$ cat src/rtl/hexbox_feeder_if.sv
// Producer-to-feeder valid/ready handshake carrying the 32-bit value to display.
interface hexbox_feeder_if;
  logic        in_valid;
  logic [31:0] in_data;
  logic        in_ready;

  modport master (output in_valid, output in_data, input in_ready);
  modport slave  (input in_valid, input in_data, output in_ready);
endinterface

$ cat src/rtl/hexbox_feeder.sv
// Hexbox overlay feeder: frame-synchronous value commit, window-local coordinates,
// and realignment of the returned glyph pixel with a delayed display enable.
module hexbox_feeder #(
  parameter int unsigned COLS    = 8,
  parameter int unsigned XBITS   = $clog2(COLS*8)-1,
  parameter int unsigned HW      = 12,
  parameter int unsigned X0      = 0,
  parameter int unsigned Y0      = 0,
  parameter int unsigned PIX_LAT = 2
) (
  input  logic              clk,
  input  logic              rst_n,
  input  logic [HW-1:0]     hpos,
  input  logic [HW-1:0]     vpos,
  input  logic              de,
  input  logic              frame_start,
  hexbox_feeder_if.slave    bus,
  output logic [31:0]       hb_value,
  output logic [XBITS:0]    hb_x,
  output logic [3:0]        hb_y,
  input  logic              hb_pixel,
  output logic              out_pixel,
  output logic              out_de,
  output logic [7:0]        commits
);

  localparam int unsigned XEND = X0 + COLS*8;
  localparam int unsigned YEND = Y0 + 16;
  localparam int unsigned DLEN = 1 + PIX_LAT;

  logic [31:0]     pend_data;
  logic            pend_full;
  logic            accept;
  logic            commit;
  logic            in_win;
  logic [HW:0]     hx;
  logic [HW:0]     vy;
  logic [DLEN-1:0] win_d;
  logic [DLEN-1:0] de_d;

  assign bus.in_ready = !pend_full;
  assign accept       = bus.in_valid && !pend_full;
  assign commit       = frame_start && pend_full;

  // One extra bit keeps X0+COLS*8 from wrapping at the screen edge.
  assign hx     = {1'b0, hpos};
  assign vy     = {1'b0, vpos};
  assign in_win = de &&
                  (hx >= (HW+1)'(X0)) && (hx < (HW+1)'(XEND)) &&
                  (vy >= (HW+1)'(Y0)) && (vy < (HW+1)'(YEND));

  // Pending buffer; a value accepted alongside frame_start waits for the next frame.
  always_ff @(posedge clk or negedge rst_n) begin
    if (!rst_n) begin
      pend_data <= 32'd0;
      pend_full <= 1'b0;
      hb_value  <= 32'd0;
      commits   <= 8'd0;
    end else if (accept) begin
      pend_data <= bus.in_data;
      pend_full <= 1'b1;
    end else if (commit) begin
      hb_value  <= pend_data;
      pend_full <= 1'b0;
      commits   <= commits + 8'd1;
    end
  end

  // Coordinate stage and the delay lines that match hexbox pixel latency.
  always_ff @(posedge clk or negedge rst_n) begin
    if (!rst_n) begin
      hb_x      <= '0;
      hb_y      <= 4'd0;
      win_d     <= '0;
      de_d      <= '0;
      out_pixel <= 1'b0;
      out_de    <= 1'b0;
    end else begin
      if (in_win) begin
        hb_x <= (XBITS+1)'(hpos) - (XBITS+1)'(X0);
        hb_y <= 4'(vpos) - 4'(Y0);
      end else begin
        hb_x <= '0;
        hb_y <= 4'd0;
      end
      win_d     <= {win_d[DLEN-2:0], in_win};
      de_d      <= {de_d[DLEN-2:0], de};
      out_pixel <= win_d[DLEN-1] && hb_pixel;
      out_de    <= de_d[DLEN-1];
    end
  end

endmodule
$ cat src/flat_wrapper.sv
// flat-port wrapper written by rule: the top's interface ports become plain ports
module hexbox_feeder_flat 
#(
  parameter int unsigned COLS    = 8,
  parameter int unsigned XBITS   = $clog2(COLS*8)-1,
  parameter int unsigned HW      = 12,
  parameter int unsigned X0      = 0,
  parameter int unsigned Y0      = 0,
  parameter int unsigned PIX_LAT = 2
)
  (clk, rst_n, hpos, vpos, de, frame_start, hb_value, hb_x, hb_y, hb_pixel, out_pixel, out_de, commits, bus_in_valid, bus_in_data, bus_in_ready);
  hexbox_feeder_if bus_i ();
  input  logic clk;
  input  logic rst_n;
  input  logic [HW-1:0] hpos;
  input  logic [HW-1:0] vpos;
  input  logic de;
  input  logic frame_start;
  output logic [31:0] hb_value;
  output logic [XBITS:0] hb_x;
  output logic [3:0] hb_y;
  input  logic hb_pixel;
  output logic out_pixel;
  output logic out_de;
  output logic [7:0] commits;
  input wire logic [$bits(bus_i.in_valid)-1:0] bus_in_valid;
  input wire logic [$bits(bus_i.in_data)-1:0] bus_in_data;
  output wire logic [$bits(bus_i.in_ready)-1:0] bus_in_ready;
  assign bus_i.in_valid = bus_in_valid;
  assign bus_i.in_data = bus_in_data;
  assign bus_in_ready = bus_i.in_ready;
  hexbox_feeder #(.COLS(COLS), .XBITS(XBITS), .HW(HW), .X0(X0), .Y0(Y0), .PIX_LAT(PIX_LAT)) u_core (.clk(clk), .rst_n(rst_n), .hpos(hpos), .vpos(vpos), .de(de), .frame_start(frame_start), .bus(bus_i), .hb_value(hb_value), .hb_x(hb_x), .hb_y(hb_y), .hb_pixel(hb_pixel), .out_pixel(out_pixel), .out_de(out_de), .commits(commits));
endmodule
$ cat config.mk
export PLATFORM = asap7
export DESIGN_NAME = hexbox_feeder_flat
export DESIGN_NICKNAME = d
export VERILOG_FILES = /design/src/rtl/hexbox_feeder_if.sv /design/src/rtl/hexbox_feeder.sv /design/src/flat_wrapper.sv
export SDC_FILE = /design/constraint.sdc
export NUM_CORES = 1
export LEC_CHECK = 0
export BUFFER_PORTS_ARGS = -buffer_cell BUFx2_ASAP7_75t_R
export CAP_MARGIN = 15
export CORE_ASPECT_RATIO = 1.4
export CORE_MARGIN = 1.2
export CORE_UTILIZATION = 58
export CORNER = BC
export DETAILED_ROUTE_END_ITERATION = 10
export PLACE_DENSITY_LB_ADDON = 0.12
export SYNTH_ARGS = -nofsm -noshare
export SYNTH_HDL_FRONTEND = slang
export SYNTH_SLANG_ARGS = --single-unit
$ cat constraint.sdc
# times in ps, capacitances in fF
create_clock -name clk -period 310 [get_ports clk]
set_input_delay 31 -clock clk [delete_from_list [all_inputs] [get_ports clk]]
set_output_delay 31 -clock clk [all_outputs]
set_load 1 [all_outputs]
==> results.rst, run 1 <==
.. list-table::
   :header-rows: 1

   * - Metric
     - Value
   * - Category of the critical setup timing path
     - flop to flop
   * - Number of gates resized after cts
     - 0
   * - WL M4
     - ~150 µm
   * - CTS tree
     - built
   * - Number of top-level pins
     - 115
   * - Upper clock frequency limit
     - 4490 MHz
   * - Maximum count of clock buffers along a single path
     - 2
   * - Vertical die dimension
     - approximately 14 µm
   * - Share of post-route cells with drive strength above 1
     - 33.95%
   * - Estimated wirelength of the detail-placed design
     - 780.1 µm
   * - Die outline area
     - approximately 150 µm²
   * - Cell count after synthesis
     - ~340
   * - Internal reg-to-reg setup slack
     - 87 ps
   * - Core box area
     - a little over 90 µm²
   * - Tightest slew margin relative to the limit
     - between 50% and 60%
   * - Crit end category
     - flop
   * - Post-synthesis share of cell area spent on and, or, nand and nor gates
     - ~16%
   * - Total Routing Usage GR
     - 9.483%
   * - Cell area after synthesis
     - 55.67 µm²
   * - Number of levels in the clock H-tree
     - 3
   * - Result of the run
     - complete, no violations
   * - Total count of hold-check failures in the final report
     - 0
   * - Sequential cell area fraction in the yosys report
     - 61.97%
   * - Arrival time at the worst endpoint
     - about 260 ps
   * - Average footprint of a synthesized cell
     - between 0.15 and 0.2 µm²
   * - Antenna diode count
     - 0
   * - Hold Path Sink
     - u_core.hb_x[2]
   * - DR pass1 iterations
     - 3
   * - Die Width
     - 10.68 µm
   * - Total number of placement rows
     - 42
   * - Wire per inst
     - 1.689 µm
   * - Transition time at the pin with the least slew margin
     - between 100 and 150 ps
   * - Flops & latches, synth
     - 91
   * - Final core utilization
     - between 80% and 90%
   * - DRC viols
     - 0
   * - Number of global-route vias before repair
     - 3,820
   * - Setup repair after global routing missed its margin
     - no
   * - Number of buffers inserted for hold repair after clock tree synthesis
     - between 40 and 50
   * - Maximum capacitance violations
     - 0
   * - Worst hold path stage count
     - 3
   * - Total Neg Setup Slack
     - 0 ps
   * - Compound-cell area share of the yosys netlist
     - 11.97%
   * - Final net count
     - 655
   * - Final Max Tran Viols
     - 0
   * - Power density relative to cell area
     - approximately 17,000 nW/µm²
   * - Routed M2 length
     - about 350 µm
   * - Maximum number of pins on one net before global-route repair
     - between 60 and 70
   * - Number of violations reported at the end of detailed-routing iteration 0
     - 120
   * - Number of cells on the worst reg-to-reg path
     - 4
   * - Effective utilization at floorplan
     - 59.81%
   * - Final clock period utilization by the worst path
     - 71.84%
   * - Wire length of the first global-routing pass
     - about 1800 µm
   * - Dominant combinational cell family by area after synthesis
     - simple AND/OR/NAND/NOR gates
   * - Final weighted congestion in routability-driven placement
     - 0.5393
   * - Critical path startpoint category
     - flop
   * - Worst min-delay path startpoint
     - hpos[2]
   * - Adder and majority gate portion of the synthesized area
     - 0%
   * - Clock Sinks
     - 91
   * - M3 Wirelength
     - 597 µm
   * - Insertion delay to the later sink of the worst-skew pair
     - 48 ps
   * - Most frequent cells in the layout
     - BUFx2 (169), DFFASRHQNx1 (91), TIEHIx1 (91)
   * - Maximum net fanout on the critical path
     - 35
   * - Reported leakage power
     - 32.21 nW
   * - Ratio of routed vias to standard cells
     - around 6
   * - Register clock-pin slew on the reported worst setup and hold paths
     - around 19 ps
   * - Largest voltage drop on the vdd net
     - between 0.007 and 0.008 V
   * - Fill count
     - 431
   * - Root Driver
     - BUFx4
   * - Clock Skews
     - 3.074 ps
   * - Total number of vias
     - 4,001
   * - Most common cell after layout, fill and taps aside
     - BUFx2
   * - Area growth from synthesis to final layout
     - 34.50%
   * - Synthesis warning total
     - 1
   * - Gr ovfl total
     - 0
   * - Number of buffers created by CTS
     - 9
   * - Post-synthesis xor/xnor area fraction
     - 2.383%
   * - Worst flop-to-flop path endpoint
     - u_core.commits[0]
   * - Number of buffers inserted by post-CTS setup repair
     - 0
   * - Post-route ant nets
     - 0
   * - Required time worst endpoint
     - 344 ps
   * - Yosys cell types
     - 24
   * - Routed wire length
     - around 1200 µm
   * - Hold WC Path Type
     - primary input to flop
   * - # port buffers
     - about 110
   * - Worst reg2reg startpoint
     - u_core.pend_full
   * - Shortest period the worst path allows
     - 222.7 ps
   * - Final number of setup-violating endpoints
     - 0
sequential cells by signal (all words and copies together), names as in the netlist:
signal,cells
u_core.pend_full,1
u_core.hb_value,32
u_core.out_pixel,1
u_core.pend_data,32
u_core.out_de,1
u_core.commits,8
u_core.hb_y,4
u_core.hb_x,6
u_core.win_d,3
u_core.de_d,3
through the flow:
step,hold slack (ps),cells,instance area (µm²),worst slack [ps],power [mW]
final,3.160,682,74.87,87.29,1.305
after global routing,0.7939,682,74.87,79.72,1.347
after CTS,0.8399,676,74.43,92.40,1.306
after detailed placement,31.39,613,69.01,96.88,1.007
after global placement,30.92,613,69.01,100.8,0.9962
after floorplan,14.10,431,59.60,165.8,0.8764
power by group:
group	total, mW	internal (mW)	switching (mW)	leakage, nW
clock network	0.296	0.157	0.139	1.61
logic	0.387	0.209	0.179	20.1
registers	0.622	0.529	0.0934	10.5
cells by family (layout without fill, tap and decap cells):
group | Yosys count | count (layout)
other | 1 | 91
and+or+nand+nor | 96 | 96
DFF | 91 | 91
buffers and inverters | 80 | 247
AOI/OAI and AO/OA | 65 | 65
xor gates and xnor gates | 8 | 8
worst max-delay path by stage:
stage / slack [ps] / from / end / cells after the start
floorplan: 166 / u_core.commits[1] / u_core.commits[6] / 3
global route: 80 / u_core.pend_full / u_core.commits[0] / 4
finish: 87 / u_core.pend_full / u_core.commits[0] / 4
CTS: 92 / u_core.pend_full / u_core.commits[0] / 4
global placement: 101 / u_core.pend_full / u_core.commits[0] / 4
detailed placement: 97 / u_core.pend_full / u_core.commits[0] / 4
cell type report:
class                      count  area [µm²]  area share, %
inverter                      61       2.712          3.622
tap                           84       2.449          3.272
multi-input combinational    169       16.68          22.28
sequential                    91       34.50          46.08
clock buffer                  16       1.997          2.668
timing repair buffer         170       12.55          16.77
tie                           91       3.980          5.316
critical path, stage by stage (launching register included):
cell and delay [ps]:
DFFASRHQNx1 70, INVx3 40, NAND2x1 25, BUFx6f 33
XNOR2x2 28
layer usage:
layer  share of wire [%]  track usage [%]  up-vias
M1                     -                -     1485
M2                    31            19.29     2161
M3                    52            19.13      294
M4                    13            4.507       61
M5                   4.9            3.855        0
M6                     0                0        0
M7                     0                0        -
synthesized netlist by cell type:
cell          n  share of area (%)
AND2x2        2               0.31
AND2x4        1               0.26
AND3x1       43                6.8
AND5x1        1               0.21
AO21x1       30                4.7
AOI21x1      32                6.7
BUFx2        11                1.4
BUFx3         4               0.63
BUFx6f        4                1.0
DFFASRHQNx1  91                 62
INVx1        59                4.6
INVx2         1               0.10
INVx3         1               0.13
NAND2x1       4               0.63
NOR2x1       34                5.3
OA21x2        3               0.55
OR2x2         2               0.31
OR3x1         1               0.16
OR4x1         2               0.37
OR4x2         2               0.42
OR5x1         4               0.84
TIEHIx1       1              0.079
XNOR2x1       3               0.94
XNOR2x2       5                1.4
Note: power is estimated with default switching activity, not from simulation.
==> run 2, diff against run 1 <==
--- a/config.mk
+++ b/config.mk
@@ -9,7 +9,7 @@
 export CAP_MARGIN = 15
 export CORE_ASPECT_RATIO = 1.4
 export CORE_MARGIN = 1.2
-export CORE_UTILIZATION = 58
+export CORE_UTILIZATION = 48
 export CORNER = BC
 export DETAILED_ROUTE_END_ITERATION = 10
 export PLACE_DENSITY_LB_ADDON = 0.12
==> constraint.sdc (replaced) <==
# times in ps, capacitances in fF
create_clock -name clk -period 200 [get_ports clk]
set_input_delay 20 -clock clk [delete_from_list [all_inputs] [get_ports clk]]
set_output_delay 20 -clock clk [all_outputs]
set_load 1 [all_outputs]
==> run 2 against run 1 <==
Register-to-register slack lost 45 ps. Core utilization decreased by 9.8 points. Worst hold slack got worse by 0.073 ps. Clock-buffer cell count decreased by 3. First-iteration DRC count decreased by 30%. Flip-flop and latch count is the same. Routed wire length decreased by 1.6%. Non-clock buffer count rose by 53. Combinational power rose by 63%. Worst setup slack got worse by 52 ps. Design area rose by 5.6%. Largest power group unchanged.
==> results.rst, run 2 (synthesis results as in run 1) <==
.. list-table::
   :header-rows: 1

   * - Metric
     - Value
   * - Result of the run
     - complete, no violations
   * - Total Routing Usage GR
     - under 10%
   * - Startpoint of the worst setup timing path
     - u_core.pend_full
   * - Slowest stage delay, CP
     - 55 ps
   * - Insertion delay to the later sink of the worst-skew pair
     - 48 ps
   * - Shortest period the worst path allows
     - 164.5 ps
   * - Maximum net fanout on the critical path
     - 8
   * - Internal portion of total power
     - between 1 and 1.5 mW
   * - Core box area
     - 112.0 µm²
   * - Final core utilization
     - about 71%
   * - Wire length of the first global-routing pass
     - 1882 µm
   * - Maximum number of pins on one net before global-route repair
     - 34
   * - Final weighted congestion in routability-driven placement
     - 0.5498
   * - Area growth from synthesis to final layout
     - 42.06%
   * - Number of buffers created by CTS
     - 9
   * - Antenna diode count
     - 0
   * - Worst reg2reg startpoint
     - u_core.pend_full
   * - Final Max Tran Viols
     - 0
   * - Power density relative to cell area
     - 25,510 nW/µm²
   * - Fraction of power consumed by combinational cells
     - 31.3%
   * - Gr ovfl total
     - 0
   * - Root Driver
     - BUFx4
   * - Final net count
     - 708
   * - Number of global-route vias before repair
     - slightly above 4,000
   * - Critical path startpoint category
     - flop
   * - Highest-delay cell along the critical path
     - DFFASRHQNx1
   * - DR pass1 iterations
     - 2
   * - Post-route ant nets
     - 0
   * - Share of post-route cells with drive strength above 1
     - 39.32%
   * - Maximum capacitance violations
     - 0
   * - Number of buffers inserted by post-CTS setup repair
     - 0
   * - Number of levels in the clock H-tree
     - 3
   * - Required time worst endpoint
     - 180 ps
   * - Switching power total
     - approximately 650 µW
   * - Routed wire length
     - 1133 µm
   * - Switching power as a share of total power
     - 32.17%
   * - Number of violations reported at the end of detailed-routing iteration 0
     - 84
   * - Number of cells on the worst reg-to-reg path
     - 4
   * - Overall power consumption
     - 2.017 mW
   * - Worst flop-to-flop path endpoint
     - u_core.pend_data[21]
   * - Tightest slew margin relative to the limit
     - 81.36%
   * - Biggest registers after layout
     - u_core.hb_value: 32 flops, u_core.pend_data: 32 flops, u_core.commits: 8 flops
   * - Total count of hold-check failures in the final report
     - 0
   * - Ratio of routed vias to standard cells
     - 5.404
   * - Largest voltage drop on the vdd net
     - 0.006462 V
   * - Reported leakage power
     - approximately 35 nW
   * - Worst Hold Margin
     - 3.087 ps
   * - Die Width
     - between 10 and 15 µm
   * - Flop pwr share
     - 47.6%
   * - # port buffers
     - 114
   * - Clock Sinks
     - 91
   * - Internal reg-to-reg setup slack
     - 43 ps
   * - Category of the critical setup timing path
     - flop to primary output
   * - Most frequent cells in the layout
     - BUFx2 (212), DFFASRHQNx1 (91), TIEHIx1 (91)
   * - Estimated wirelength of the detail-placed design
     - 824.5 µm
   * - Final number of setup-violating endpoints
     - 0
   * - Arrival time at the worst endpoint
     - 144 ps
   * - Crit-path cells
     - BUFx3, BUFx2
   * - Total number of placement rows
     - 46
   * - Register clock-pin slew on the reported worst setup and hold paths
     - roughly 19 ps
   * - Wire per inst
     - 1.525 µm
   * - Die outline area
     - around 170 µm²
   * - DRC viols
     - 0
   * - Total number of vias
     - 4,015
   * - Number of top-level pins
     - 115
   * - Instance count on the critical path
     - 2
   * - Effective utilization at floorplan
     - 49.70%
   * - Setup repair after global routing missed its margin
     - no
   * - Transition time at the pin with the least slew margin
     - between 50 and 60 ps
   * - Hold WC Path Type
     - primary input to flop
   * - Maximum count of clock buffers along a single path
     - 2
   * - Total Neg Setup Slack
     - 0 ps
   * - Vertical die dimension
     - 15.14 µm
   * - Cell family with most CP delay
     - flip-flops
   * - Final clock period utilization by the worst path
     - around 82%
   * - Sum of buffers and inverters on the critical path
     - 2
   * - CTS tree
     - built
   * - Critical path capture point
     - bus_in_ready
   * - Upper clock frequency limit
     - between 6000 and 7000 MHz
   * - Clk network pwr share
     - between 20% and 30%
   * - Clock Skews
     - 2.871 ps
   * - Crit end category
     - primary output
   * - Most common cell after layout, fill and taps aside
     - BUFx2
-- run 2: changes by cell type in the layout (fill, tap and decap cells not counted), sizes merged --
cell | before | now
INV | 61 | 64
BUF | 186 | 236
-- run 2: how the worst min path moves through the flow --
stage / from / to / depth (start not counted)
detailed placement: de / u_core.de_d[0] / 1
global placement: de / u_core.de_d[0] / 1
finish: vpos[3] / u_core.hb_y[3] / 4
global route: vpos[0] / u_core.hb_y[0] / 4
CTS: hpos[5] / u_core.hb_x[5] / 4
floorplan: rst_n / u_core.commits[0] / 0
-- run 2: per-layer routing --
layer | GRT usage (%) | routed length [µm] | up-vias
M1 | - | - | 1590
M2 | 16.43 | 380 | 2115
M3 | 17.00 | 569 | 255
M4 | 3.673 | 132 | 55
M5 | 3.770 | 51 | 0
M6 | 0 | 0 | 0
M7 | 0 | 0 | -
-- run 2: worst register-to-register path: cells and delay by family (launching register included) --
family,cells,stage delay (ps)
simple gates,2,47
buf+inv,1,30
compound gates,1,13
flops,1,55
-- run 2: layout make-up --
class,instances,area (µm²)
clock buffers,13,1.575
well taps,92,2.683
flip-flops and latches,91,34.50
tie cells,91,3.980
multi-input cells,169,16.68
fillers,591,32.92
repair buffers,223,16.72
clock inverters,3,0.2333
inverters,61,2.712
-- run 2: power groups by stage --
| stage | sequential (mW) | clock [mW] | combinational [mW] |
|---|---|---|---|
| floorplan | 0.958 | 0 | 0.401 |
| CTS | 0.961 | 0.430 | 0.636 |
| finish | 0.960 | 0.427 | 0.631 |
| global route | 0.971 | 0.451 | 0.667 |
| detailed placement | 0.978 | 0 | 0.591 |
| global placement | 0.976 | 0 | 0.584 |
-- run 2: what timing repair did --
action	in CTS	in global routing
endpoints found under the hold margin	55	1
hold buffers	96	1
setup endpoints to repair	0	0
resized for setup	0	0
-- run 2: per-stage QoR --
step | setup slack, ps | instances | instance area, µm²
3_5_place_dp | 48.26 | 630 | 70.20
6_report | 35.52 | 743 | 79.08
3_3_place_gp | 49.83 | 630 | 70.20
2_1_floorplan | 55.83 | 431 | 59.60
5_1_grt | 30.97 | 743 | 79.08
4_1_cts | 34.73 | 742 | 79.01
